### src/rtl/algo_1r1w_bank_mem_model_rd_pipe.sv
// Per-bank read-return pipeline: DELAY cycles from read strobe to held doutB/collide.
module algo_bank_rd_pipe #(
  parameter int unsigned PHYWDTH = 64,
  parameter int unsigned DELAY   = 1
) (
  input  logic               clk,
  input  logic               rst,
  input  logic               inVld,
  input  logic [PHYWDTH-1:0] inData,
  input  logic               inColl,
  output logic [PHYWDTH-1:0] dout,
  output logic               coll
);

  typedef struct packed {
    logic               vld;
    logic [PHYWDTH-1:0] data;
    logic               coll;
  } rd_stage_t;

  rd_stage_t stIn;
  rd_stage_t stOut;

  assign stIn = '{vld: inVld, data: inData, coll: inColl};

  // The held output register is the last of the DELAY stages, so only DELAY-1 shift stages precede it.
  generate
    if (DELAY > 1) begin : gShift
      rd_stage_t sr [DELAY-1];

      always_ff @(posedge clk) begin
        if (rst) begin
          for (int unsigned i = 0; i < DELAY-1; i++) begin
            sr[i] <= '0;
          end
        end else begin
          sr[0] <= stIn;
          for (int unsigned i = 1; i < DELAY-1; i++) begin
            sr[i] <= sr[i-1];
          end
        end
      end

      assign stOut = sr[DELAY-2];
    end else begin : gDirect
      assign stOut = stIn;
    end
  endgenerate

  always_ff @(posedge clk) begin
    if (rst) begin
      dout <= '0;
      coll <= 1'b0;
    end else begin
      if (stOut.vld) begin
        dout <= stOut.data;
      end
      coll <= stOut.vld & stOut.coll;
    end
  end

endmodule

### config.mk
export PLATFORM = ihp-sg13g2
export DESIGN_NAME = algo_bank_rd_pipe
export DESIGN_NICKNAME = d
export VERILOG_FILES = /design/src/rtl/algo_1r1w_bank_mem_model_rd_pipe.sv
export SDC_FILE = /design/constraint.sdc
export NUM_CORES = 1
export LEC_CHECK = 0
export BUFFER_PORTS_ARGS = -buffer_cell sg13g2_buf_4
export CAP_MARGIN = 20
export CORE_MARGIN = 22
export CORE_UTILIZATION = 30
export DETAILED_ROUTE_END_ITERATION = 8
export HOLD_SLACK_MARGIN = 0.12
export SYNTH_ARGS = -nofsm -noshare
export SYNTH_HDL_FRONTEND = slang
export SYNTH_SLANG_ARGS = --single-unit
### constraint.sdc
create_clock -name clk -period 0.8 [get_ports clk]
set_input_delay 0.04 -clock clk [delete_from_list [all_inputs] [get_ports clk]]
set_output_delay 0.04 -clock clk [all_outputs]
set_load 0.01 [all_outputs]
==> summary.md, run 1 <==
| Metric | Value |
|---|---|
| Total number of vias | `2810` |
| Post-Syn Instances | `281` |
| Worst clock skew | `0 ns` |
| Switching Fraction | `17.4%` |
| Final Hold Viols | `0` |
| Dpl cells | `496` |
| Number of CTS-inserted buffers | `17` |
| Power per cell area | `839 nW/um2` |
| Yosys reg bits | `65` |
| DRT Pass-1 Iters | `4` |
| Layout Area Growth over Synthesis | `77.4%` |
| Antenna violations before repair | `0` |
| Post-Syn Area | `5590 um2` |
| Vias in the first global route | `3125` |
| Worst reg-to-reg path cell count | `2` |
| Site row count | `35` |
| Initial Util | `31.0%` |
| Area of the multi-input gates | `1900 um2` |
| Root buf cell | `buf_4` |
| Internal power | `6.88 mW` |
| Post-Syn Area per Cell | `19.9 um2` |
| CTS sink cnt | `65` |
| Routed wire per std cell | `23.1 um` |
| # setup viols final | `0` |
| Vias per cell | `4.51` |
| Sw power | `1.44 mW` |
| CTS clk-pin slew, worst paths | `0.03 ns` |
| Placed Area | `7890 um2` |
| # Taps | `0` |
| Max-Cap Viols | `0` |
| Core Region | `18000 um2` |
| CP max stage cell | `dlygate4sd3_1` |
| Largest net degree at the start of global routing | `17` |
| Wirelength, routed | `14400 um` |
| First-pass GRT wire length | `22300 um` |
| Total GRT Usage | `6.18%` |
| Die Wd | `181 um` |
| Maximum vdd drop | `0.0124 V` |
| I/O Buffers | `132` |
| DIE AREA | `32600 um2` |
| Tcrit/Tclk final | `98.5%` |
| HPWL after detailed placement | `10000 um` |
| Final Max Tran Viols | `0` |
| CTS H-Tree Depth | `4` |
| Largest stage delay, worst path | `0.40 ns` |
| Routability congestion estimate | `0.567` |
| CTS tree | `done` |
| Req. time, crit path | `1.01 ns` |
| Count of non-filler cells in the finished layout | `623` |
| Total negative slack | `0 ns` |
| RSZ-0062 raised after global routing | `false` |
| LEAKAGE | `609 nW` |
| Min Tclk post-route | `0.788 ns` |
| Final net count | `678` |
| Yosys warnings | `1` |
| DRC viols | `0` |
| Sequential share of power | `55.8%` |
| Fill count | `956` |
| Failing checks | `fanout limit` |
| Worst path cell trace | `dlygate4sd3_1 -> buf_4 -> nand2_1 -> dlygate4sd3_1 -> a21oi_2` |
| Pins over their fanout limit | `1` |
| Critical path class | `in -> reg` |
| Critical path endpoint category | `flip-flop` |
| Worst slew margin | `92.4%` |
| Register area share after synthesis | `56.9%` |
| Die Ht | `181 um` |
| Clk pwr share | `30.7%` |
| Worst Hold Class | `in -> reg` |
| CP max FO | `1` |
| Register area | `3180 um2` |
| Share of layout cells above drive strength 1 | `34.0%` |
| Fmax | `1270 MHz` |
| Comb pwr share | `13.4%` |
| Outcome | `finished with violations` |
| Worst setup SP type | `input port` |
| Post-CTS Setup Inserts | `0` |
| Fin area | `9920 um2` |
| Worst-margin pin slew | `0.190 ns` |
| Most used cell, CP | `dlygate4sd3_1` |
| IO Count | `133` |
| Max clock buf depth | `2` |
| Detailed router's first-iteration violation count | `91` |
| Grt ovf | `0` |
| Hold Path Stages | `5` |
| WP data arrival | `1.00 ns` |
| Routed Antenna Nets | `0` |
| Synth unique cells | `11` |
| Clock insertion delay at the later pin of the skew report | `0.33 ns` |
| Antenna diodes | `0` |
[area by class of cell]
| cell class | instances | share of cell area (%) |
|---|---|---|
| Clock buffer | 17 | 3.95 |
| Clock inverter | 15 | 0.823 |
| Multi-Input combinational cell | 194 | 19.1 |
| Sequential cell | 65 | 32.1 |
| Tie cell | 65 | 4.75 |
| Timing Repair Buffer | 267 | 39.3 |
[flip-flops by register name (all words and copies together) (netlist names)]
| register | count |
|---|---|
| dout | 64 |
| coll | 1 |
[through the flow]
| stage | utilization, % | power (mW) | hold slack [ns] | worst slack, ns |
|---|---|---|---|---|
| 2_1_floorplan | - | 5.09 | 0.126 | 0.333 |
| 3_3_place_gp | 43.7 | 5.50 | 0.200 | 0.107 |
| 3_5_place_dp | 43.7 | 5.51 | 0.201 | 0.0855 |
| 4_1_cts | 55.1 | 8.41 | 0.121 | 0.0290 |
| 5_1_grt | 55.0 | 8.63 | 0.122 | 0.00636 |
| 6_report | 55.0 | 8.33 | 0.111 | 0.0118 |
[final timing paths]
kind              endpoint  slack (ns)  startpoint
setup / recovery  dout[33]        0.01  inData[33]
hold / removal    dout[39]        0.11       inVld
setup reg to reg  dout[24]        0.31    dout[24]
hold reg to reg    dout[1]        0.30     dout[1]
[power by group through the flow]
stage / clock network, mW / logic (mW) / registers [mW]
floorplan: 0 / 0.380 / 4.71
global placement: 0 / 0.812 / 4.69
detailed placement: 0 / 0.817 / 4.69
CTS: 2.64 / 1.11 / 4.65
global route: 2.77 / 1.21 / 4.66
finish: 2.56 / 1.12 / 4.65
[synth_stat cells]
cell,instances,area (um2)
buf_8,7,165
buf_16,6,272
tiehi,1,7.26
buf_2,7,63.5
dfrbpq_1,65,3180
nor2_1,1,7.26
nand2b_1,64,581
a21oi_2,45,653
nand2_1,65,472
a21oi_1,19,172
buf_4,1,14.5
[worst max-delay path: cells and delay by family]
family,cells,cell delay [ns]
buffers and inverters,3,0.85
AO/OA/AOI/OAI,1,0.06
AND/OR/NAND/NOR,1,0.05
[timing repair]
| action | 4_1_cts | 5_1_grt |
|---|---|---|
| endpoints found under the setup margin | 0 | 4 |
| gates resized for setup | 0 | 2 |
| hold buffers | 97 | 1 |
| hold endpoints to repair | 65 | 1 |
[layout by cell type, fill, tap and decap left out, drive strengths merged]
master | netlist | routed
buf | 21 | 189
dfrbpq | 65 | 65
dlygate4sd3 | 0 | 95
tiehi | 1 | 65
inv | 0 | 15
nand2b | 64 | 64
nand2 | 65 | 65
a21oi | 64 | 64
nor2 | 1 | 1
[logic make-up (layout without fill, tap and decap cells)]
| kind of cell | Yosys count | in the layout | synth area share (%) |
|---|---|---|---|
| compound gates | 64 | 64 | 14.8 |
| buf+inv | 21 | 299 | 9.21 |
| flops | 65 | 65 | 56.9 |
| simple gates | 130 | 130 | 18.9 |
| other cells | 1 | 65 | 0.130 |
[routing by layer]
metal | wire (um) | vias to the layer above | global-route usage, %
Metal3 | 5880 | 12 | 9.06
Metal5 | 0 | - | 0
Metal1 | - | 1563 | -
Metal2 | 8460 | 1235 | 16.6
Metal4 | 47 | 0 | 0
(Power assumes the default switching activity.)
==> run 2: changes to the inputs <==
Settings changed: RECOVER_POWER from default to 50.
==> run 2 against run 1 <==
  * The flow still finishes with violations (fanout limit)
  * Die area is the same
  * Maximum frequency shrank 0.18%
  * Combinational power shrank 5%
  * Power shrank 0.74%
  * Critical path depth is the same
  * Core utilization shrank 1.4 points
  * Via count grew 0.28%
  * Worst hold slack gained 0.054 ns
  * Clock skew is the same
  * Register-to-register slack is essentially flat
  * Critical path type unchanged
  * Largest cell class unchanged
  * Largest power group unchanged
==> summary.md, run 2 (synthesis gave the netlist of run 1 again) <==
| Metric | Value |
|---|---|
| Die Wd | `181 um` |
| CTS clk-pin slew, worst paths | `0.03 ns` |
| Critical path class | `in -> reg` |
| WP data arrival | `1.00 ns` |
| Min Tclk post-route | `0.790 ns` |
| Routability congestion estimate | `0.567` |
| Most Crowded Layer GR | `Metal2` |
| I/O Buffers | `132` |
| Antenna violations before repair | `0` |
| Tcrit/Tclk final | `98.7%` |
| Layout Area Growth over Synthesis | `72.9%` |
| Power per cell area | `855 nW/um2` |
| Outcome | `finished with violations` |
| Number of CTS-inserted buffers | `17` |
| Detailed router's first-iteration violation count | `81` |
| Final Max Tran Viols | `0` |
| Worst Hold Class | `in -> reg` |
| Antenna diodes | `0` |
| Critical path endpoint category | `flip-flop` |
| Die Ht | `181 um` |
| Maximum vdd drop | `0.0130 V` |
| # setup viols final | `0` |
| Fin area | `9670 um2` |
| Critical hold path startpoint | `inVld` |
| Max-Cap Viols | `0` |
| HPWL after detailed placement | `10000 um` |
| Grt ovf | `0` |
| Worst slew margin | `92.4%` |
| Req. time, crit path | `1.01 ns` |
| Clock insertion delay at the later pin of the skew report | `0.33 ns` |
| Core Region | `18000 um2` |
| Max clock buf depth | `2` |
| Biggest regs | `dout: 64 flops, coll: 1 flops` |
| Share of layout cells above drive strength 1 | `27.9%` |
| Placed Area | `7890 um2` |
| Site row count | `35` |
| Worst-margin pin slew | `0.190 ns` |
| Metal2 Track Usage GR | `16.6%` |
| Vias in the first global route | `3125` |
| Worst setup path start | `inData[23]` |
| LEAKAGE | `614 nW` |
| CP max FO | `1` |
| DRC viols | `0` |
| DIE AREA | `32600 um2` |
| Fmax | `1270 MHz` |
| DRT Pass-1 Iters | `4` |
| RSZ-0062 raised after global routing | `false` |
| First-pass GRT wire length | `22300 um` |
| Wirelength, routed | `14400 um` |
| Pins over their fanout limit | `1` |
| Most frequent cells in the layout | `117 x buf_4, 95 x dlygate4sd3_1, 65 x nand2_1, 65 x dfrbpq_1, 65 x tiehi` |
| Reg with most FFs | `dout` |
| IO Count | `133` |
| Metal3 usage | `9.06%` |
| # Taps | `0` |
| Final net count | `678` |
| Routed Antenna Nets | `0` |
| Commonest non-fill, non-tap cell in the layout | `buf_4` |
| CTS H-Tree Depth | `4` |
| Max FFs per register | `64` |
| Final Hold Viols | `0` |
| Total GRT Usage | `6.18%` |
| Worst clock skew | `0 ns` |
| Root buf cell | `buf_4` |
| CTS sink cnt | `65` |
| Initial Util | `31.0%` |
| Failing checks | `fanout limit` |
| Largest net degree at the start of global routing | `17` |
| Metal4 usage | `0%` |
| Reg-to-reg startpoint | `dout[54]` |
| Hold Slack | `0.164 ns` |
| Worst setup SP type | `input port` |
| Total negative slack | `0 ns` |
| Routed wire per std cell | `23.1 um` |
| CTS tree | `done` |
| Total number of vias | `2818` |
| Vias per cell | `4.52` |
-- run 2: changes by cell type in the layout (fill, tap and decap cells not counted), sizes merged --
cell,before,now
dlygate4sd1,0,1
buf,189,188
-- run 2: critical path, stage by stage --
cell	delay (ns)
dlygate4sd3_1	0.36
buf_4	0.09
nand2_1	0.05
dlygate4sd3_1	0.40
a21oi_2	0.06
-- run 2: final cells by class --
class                      instances  area (um2)
sequential                        65        3180
clock buffer                      17         392
timing repair buffer             267        3720
tie                               65         472
fill                             991        8370
clock inverter                    15        81.6
multi-input combinational        194        1810
-- run 2: worst paths after layout --
check             endpoint  slack [ns]  cells after the start
setup / recovery  dout[23]        0.01                      5
hold reg to reg   dout[15]        0.30                      2
hold / removal    dout[39]        0.16                      5
setup reg to reg  dout[54]        0.31                      2
-- run 2: through the flow --
| stage | instances | total power, mW | setup WS [ns] | utilization [%] |
|---|---|---|---|---|
| floorplan | 345 | 5.09 | 0.333 | - |
| global placement | 496 | 5.50 | 0.107 | 43.7 |
| detailed placement | 496 | 5.51 | 0.0855 | 43.7 |
| finish | 623 | 8.26 | 0.0104 | 53.6 |
| global route | 623 | 8.58 | 0.00248 | 53.6 |
| CTS | 625 | 8.41 | 0.0290 | 55.1 |
-- run 2: routing by layer --
layer | vias up | wire, um
Metal1 | 1562 | -
Metal2 | 1246 | 8480
Metal3 | 10 | 5870
Metal4 | 0 | 39
Metal5 | - | 0
-- run 2: power by group --
part / total [mW] / switching, mW / internal [mW]
Clock: 2.56 / 0.995 / 1.56
Sequential: 4.65 / 0.0597 / 4.59
Combinational: 1.06 / 0.373 / 0.687
-- run 2: what timing repair did --
action | CTS | global route
hold buffers | 97 | 1
setup buffers | 0 | 0
endpoints found under the setup margin | 0 | 4
gates resized for setup | 0 | 2
hold endpoints to repair | 65 | 1
==> run 3: changes to the inputs <==
Settings changed: CORE_ASPECT_RATIO from default to 1.4.
==> run 3 against run 2 <==
  * The flow still finishes with violations (fanout limit)
  * Die area increased by 0.52%
  * Largest power group unchanged
  * Global-route usage is essentially flat
  * Highest routed layer unchanged
  * Power is 20% higher
  * Worst setup slack improved by 0.040 ns
  * Critical path depth grew 1
==> summary.md, run 3 (synthesis gave the netlist of run 1 again) <==
| Metric | Value |
|---|---|
| Routed Antenna Nets | `0` |
| CTS resizes | `0` |
| CP max stage cell | `dlygate4sd3_1` |
| Critical path class | `in -> reg` |
| HPWL after detailed placement | `10400 um` |
| Req. time, crit path | `0.96 ns` |
| Root buf cell | `buf_8` |
| First-pass GRT wire length | `22100 um` |
| Fmax | `1330 MHz` |
| Pre-CTS setup slack | `0.0446 ns` |
| Commonest non-fill, non-tap cell in the layout | `buf_4` |
| Share of layout cells above drive strength 1 | `26.5%` |
| Layout Area Growth over Synthesis | `71.5%` |
| Routed wire per std cell | `23.6 um` |
| Initial Util | `30.6%` |
| Biggest regs | `dout: 64 flops, coll: 1 flops` |
| Site row count | `42` |
| Critical hold path startpoint | `inVld` |
| # setup viols final | `0` |
| R2r setup slk | `0.30 ns` |
| Wirelength, routed | `14100 um` |
| Critical path endpoint category | `flip-flop` |
| Fill count | `1019` |
| DIE AREA | `32800 um2` |
| Tot Pwr | `9.90 mW` |
| Post-CTS Setup Inserts | `0` |
| Final setup margin | `0.0501 ns` |
| Grt ovf | `0` |
| Antenna diodes | `0` |
| Max FFs per register | `64` |
| Largest net degree at the start of global routing | `17` |
| Total negative slack | `0 ns` |
| Worst slew margin | `90.7%` |
| Detailed router's first-iteration violation count | `62` |
| Hold Path Stages | `5` |
| I/O Buffers | `132` |
| Most used cell, CP | `buf_2` |
| Worst reg-to-reg path cell count | `2` |
| Critical path's top delay family | `buffers and inverters` |
| # Taps | `0` |
| Most frequent cells in the layout | `105 x buf_4, 73 x dlygate4sd3_1, 65 x nand2_1, 65 x dfrbpq_1, 65 x tiehi` |
| Total number of vias | `2752` |
| Clock insertion delay at the later pin of the skew report | `0.29 ns` |
| LEAKAGE | `634 nW` |
| Max-Cap Viols | `0` |
| Final Core Density | `52.5%` |
| RSZ-0062 raised after global routing | `false` |
| Worst R2R End | `dout[6]` |
| Worst Hold Path EP | `dout[2]` |
| DRC viols | `0` |
| Tcrit/Tclk final | `93.7%` |
| Worst-margin pin slew | `0.234 ns` |
| Die Wd | `159 um` |
| Max clock buf depth | `2` |
| CTS tree | `done` |
| Worst setup SP type | `input port` |
| Power per cell area | `1030 nW/um2` |
| Final Max Tran Viols | `0` |
| Antenna violations before repair | `0` |
| Reg with most FFs | `dout` |
| Die Ht | `206 um` |
| CTS H-Tree Depth | `4` |
| Number of CTS-inserted buffers | `17` |
| CTS clk-pin slew, worst paths | `0.03 ns` |
| Largest stage delay, worst path | `0.39 ns` |
| Total GRT Usage | `6.19%` |
| Vias per cell | `4.59` |
| Worst path cell trace | `buf_4 -> dlygate4sd3_1 -> buf_2 -> buf_2 -> nand2b_1 -> a21oi_1` |
| Final net count | `654` |
| DRT Pass-1 Iters | `4` |
| Maximum vdd drop | `0.0156 V` |
| Crit path buf inv count | `4` |
| Outcome | `finished with violations` |
| CP max FO | `8` |
| Min Tclk post-route | `0.750 ns` |
| Reg-to-reg startpoint | `dout[6]` |
| Worst Hold Class | `in -> reg` |
| WP data arrival | `0.91 ns` |
| Vias in the first global route | `3148` |
| Failing checks | `fanout limit` |
| Final Hold Viols | `0` |
| Core Region | `18300 um2` |
| CTS sink cnt | `65` |
| Routability congestion estimate | `0.569` |
| IO Count | `133` |
| Worst clock skew | `0 ns` |
| Pins over their fanout limit | `1` |
run 3: cell count changes in the layout (fill, tap and decap cells not counted), moves of 3 or more:
cell,before,now
dlygate4sd1_1,1,7
dlygate4sd3_1,95,73
buf_4,117,105
buf_2,5,8
a21oi_2,32,24
buf_8,20,6
buf_16,0,16
a21oi_1,32,40
run 3: worst max-delay path by stage:
stage                    from  cells past startpoint  slack [ns]        to
CTS                 inData[2]                      5        0.02   dout[2]
global placement        inVld                      5        0.16  dout[52]
finish                  inVld                      6        0.05  dout[14]
global route            inVld                      6        0.02  dout[14]
detailed placement      inVld                      6        0.04  dout[38]
floorplan               inVld                      4        0.33  dout[56]
run 3: area by class of cell:
class	instances	area, um2	area share, %
sequential	65	3180	33.2
tie	65	472	4.92
multi-input combinational	194	1770	18.5
clock buffer	17	749	7.81
timing repair buffer	243	3330	34.8
clock inverter	15	81.6	0.851
run 3: worst register-to-register path: stages, from the launching register on:
cell	delay [ns]
dfrbpq_1	0.19
nand2b_1	0.08
a21oi_1	0.09
run 3: report_power, final:
part	switching, mW	internal [mW]
registers	0.0572	4.59
logic	0.363	0.620
clock network	1.22	3.04
total	1.64	8.26
run 3: what timing repair did:
action,in CTS,in global routing
hold buffers,75,0
setup endpoints to repair,0,2
hold endpoints to repair,65,0
run 3: stage by stage:
stage / area, um2 / hold WS (ns) / instances
3_5_place_dp: 7850 / 0.206 / 494
2_1_floorplan: 6060 / 0.126 / 345
4_1_cts: 9900 / 0.126 / 601
6_report: 9590 / 0.124 / 599
3_3_place_gp: 7830 / 0.194 / 492
5_1_grt: 9590 / 0.138 / 599
run 3: layer usage:
| metal | track usage, % | up-vias | wire [um] |
|---|---|---|---|
| Metal1 | - | 1520 | - |
| Metal2 | 15.8 | 1221 | 7920 |
| Metal3 | 9.69 | 11 | 6160 |
| Metal4 | 0 | 0 | 43 |
| Metal5 | 0 | - | 0 |
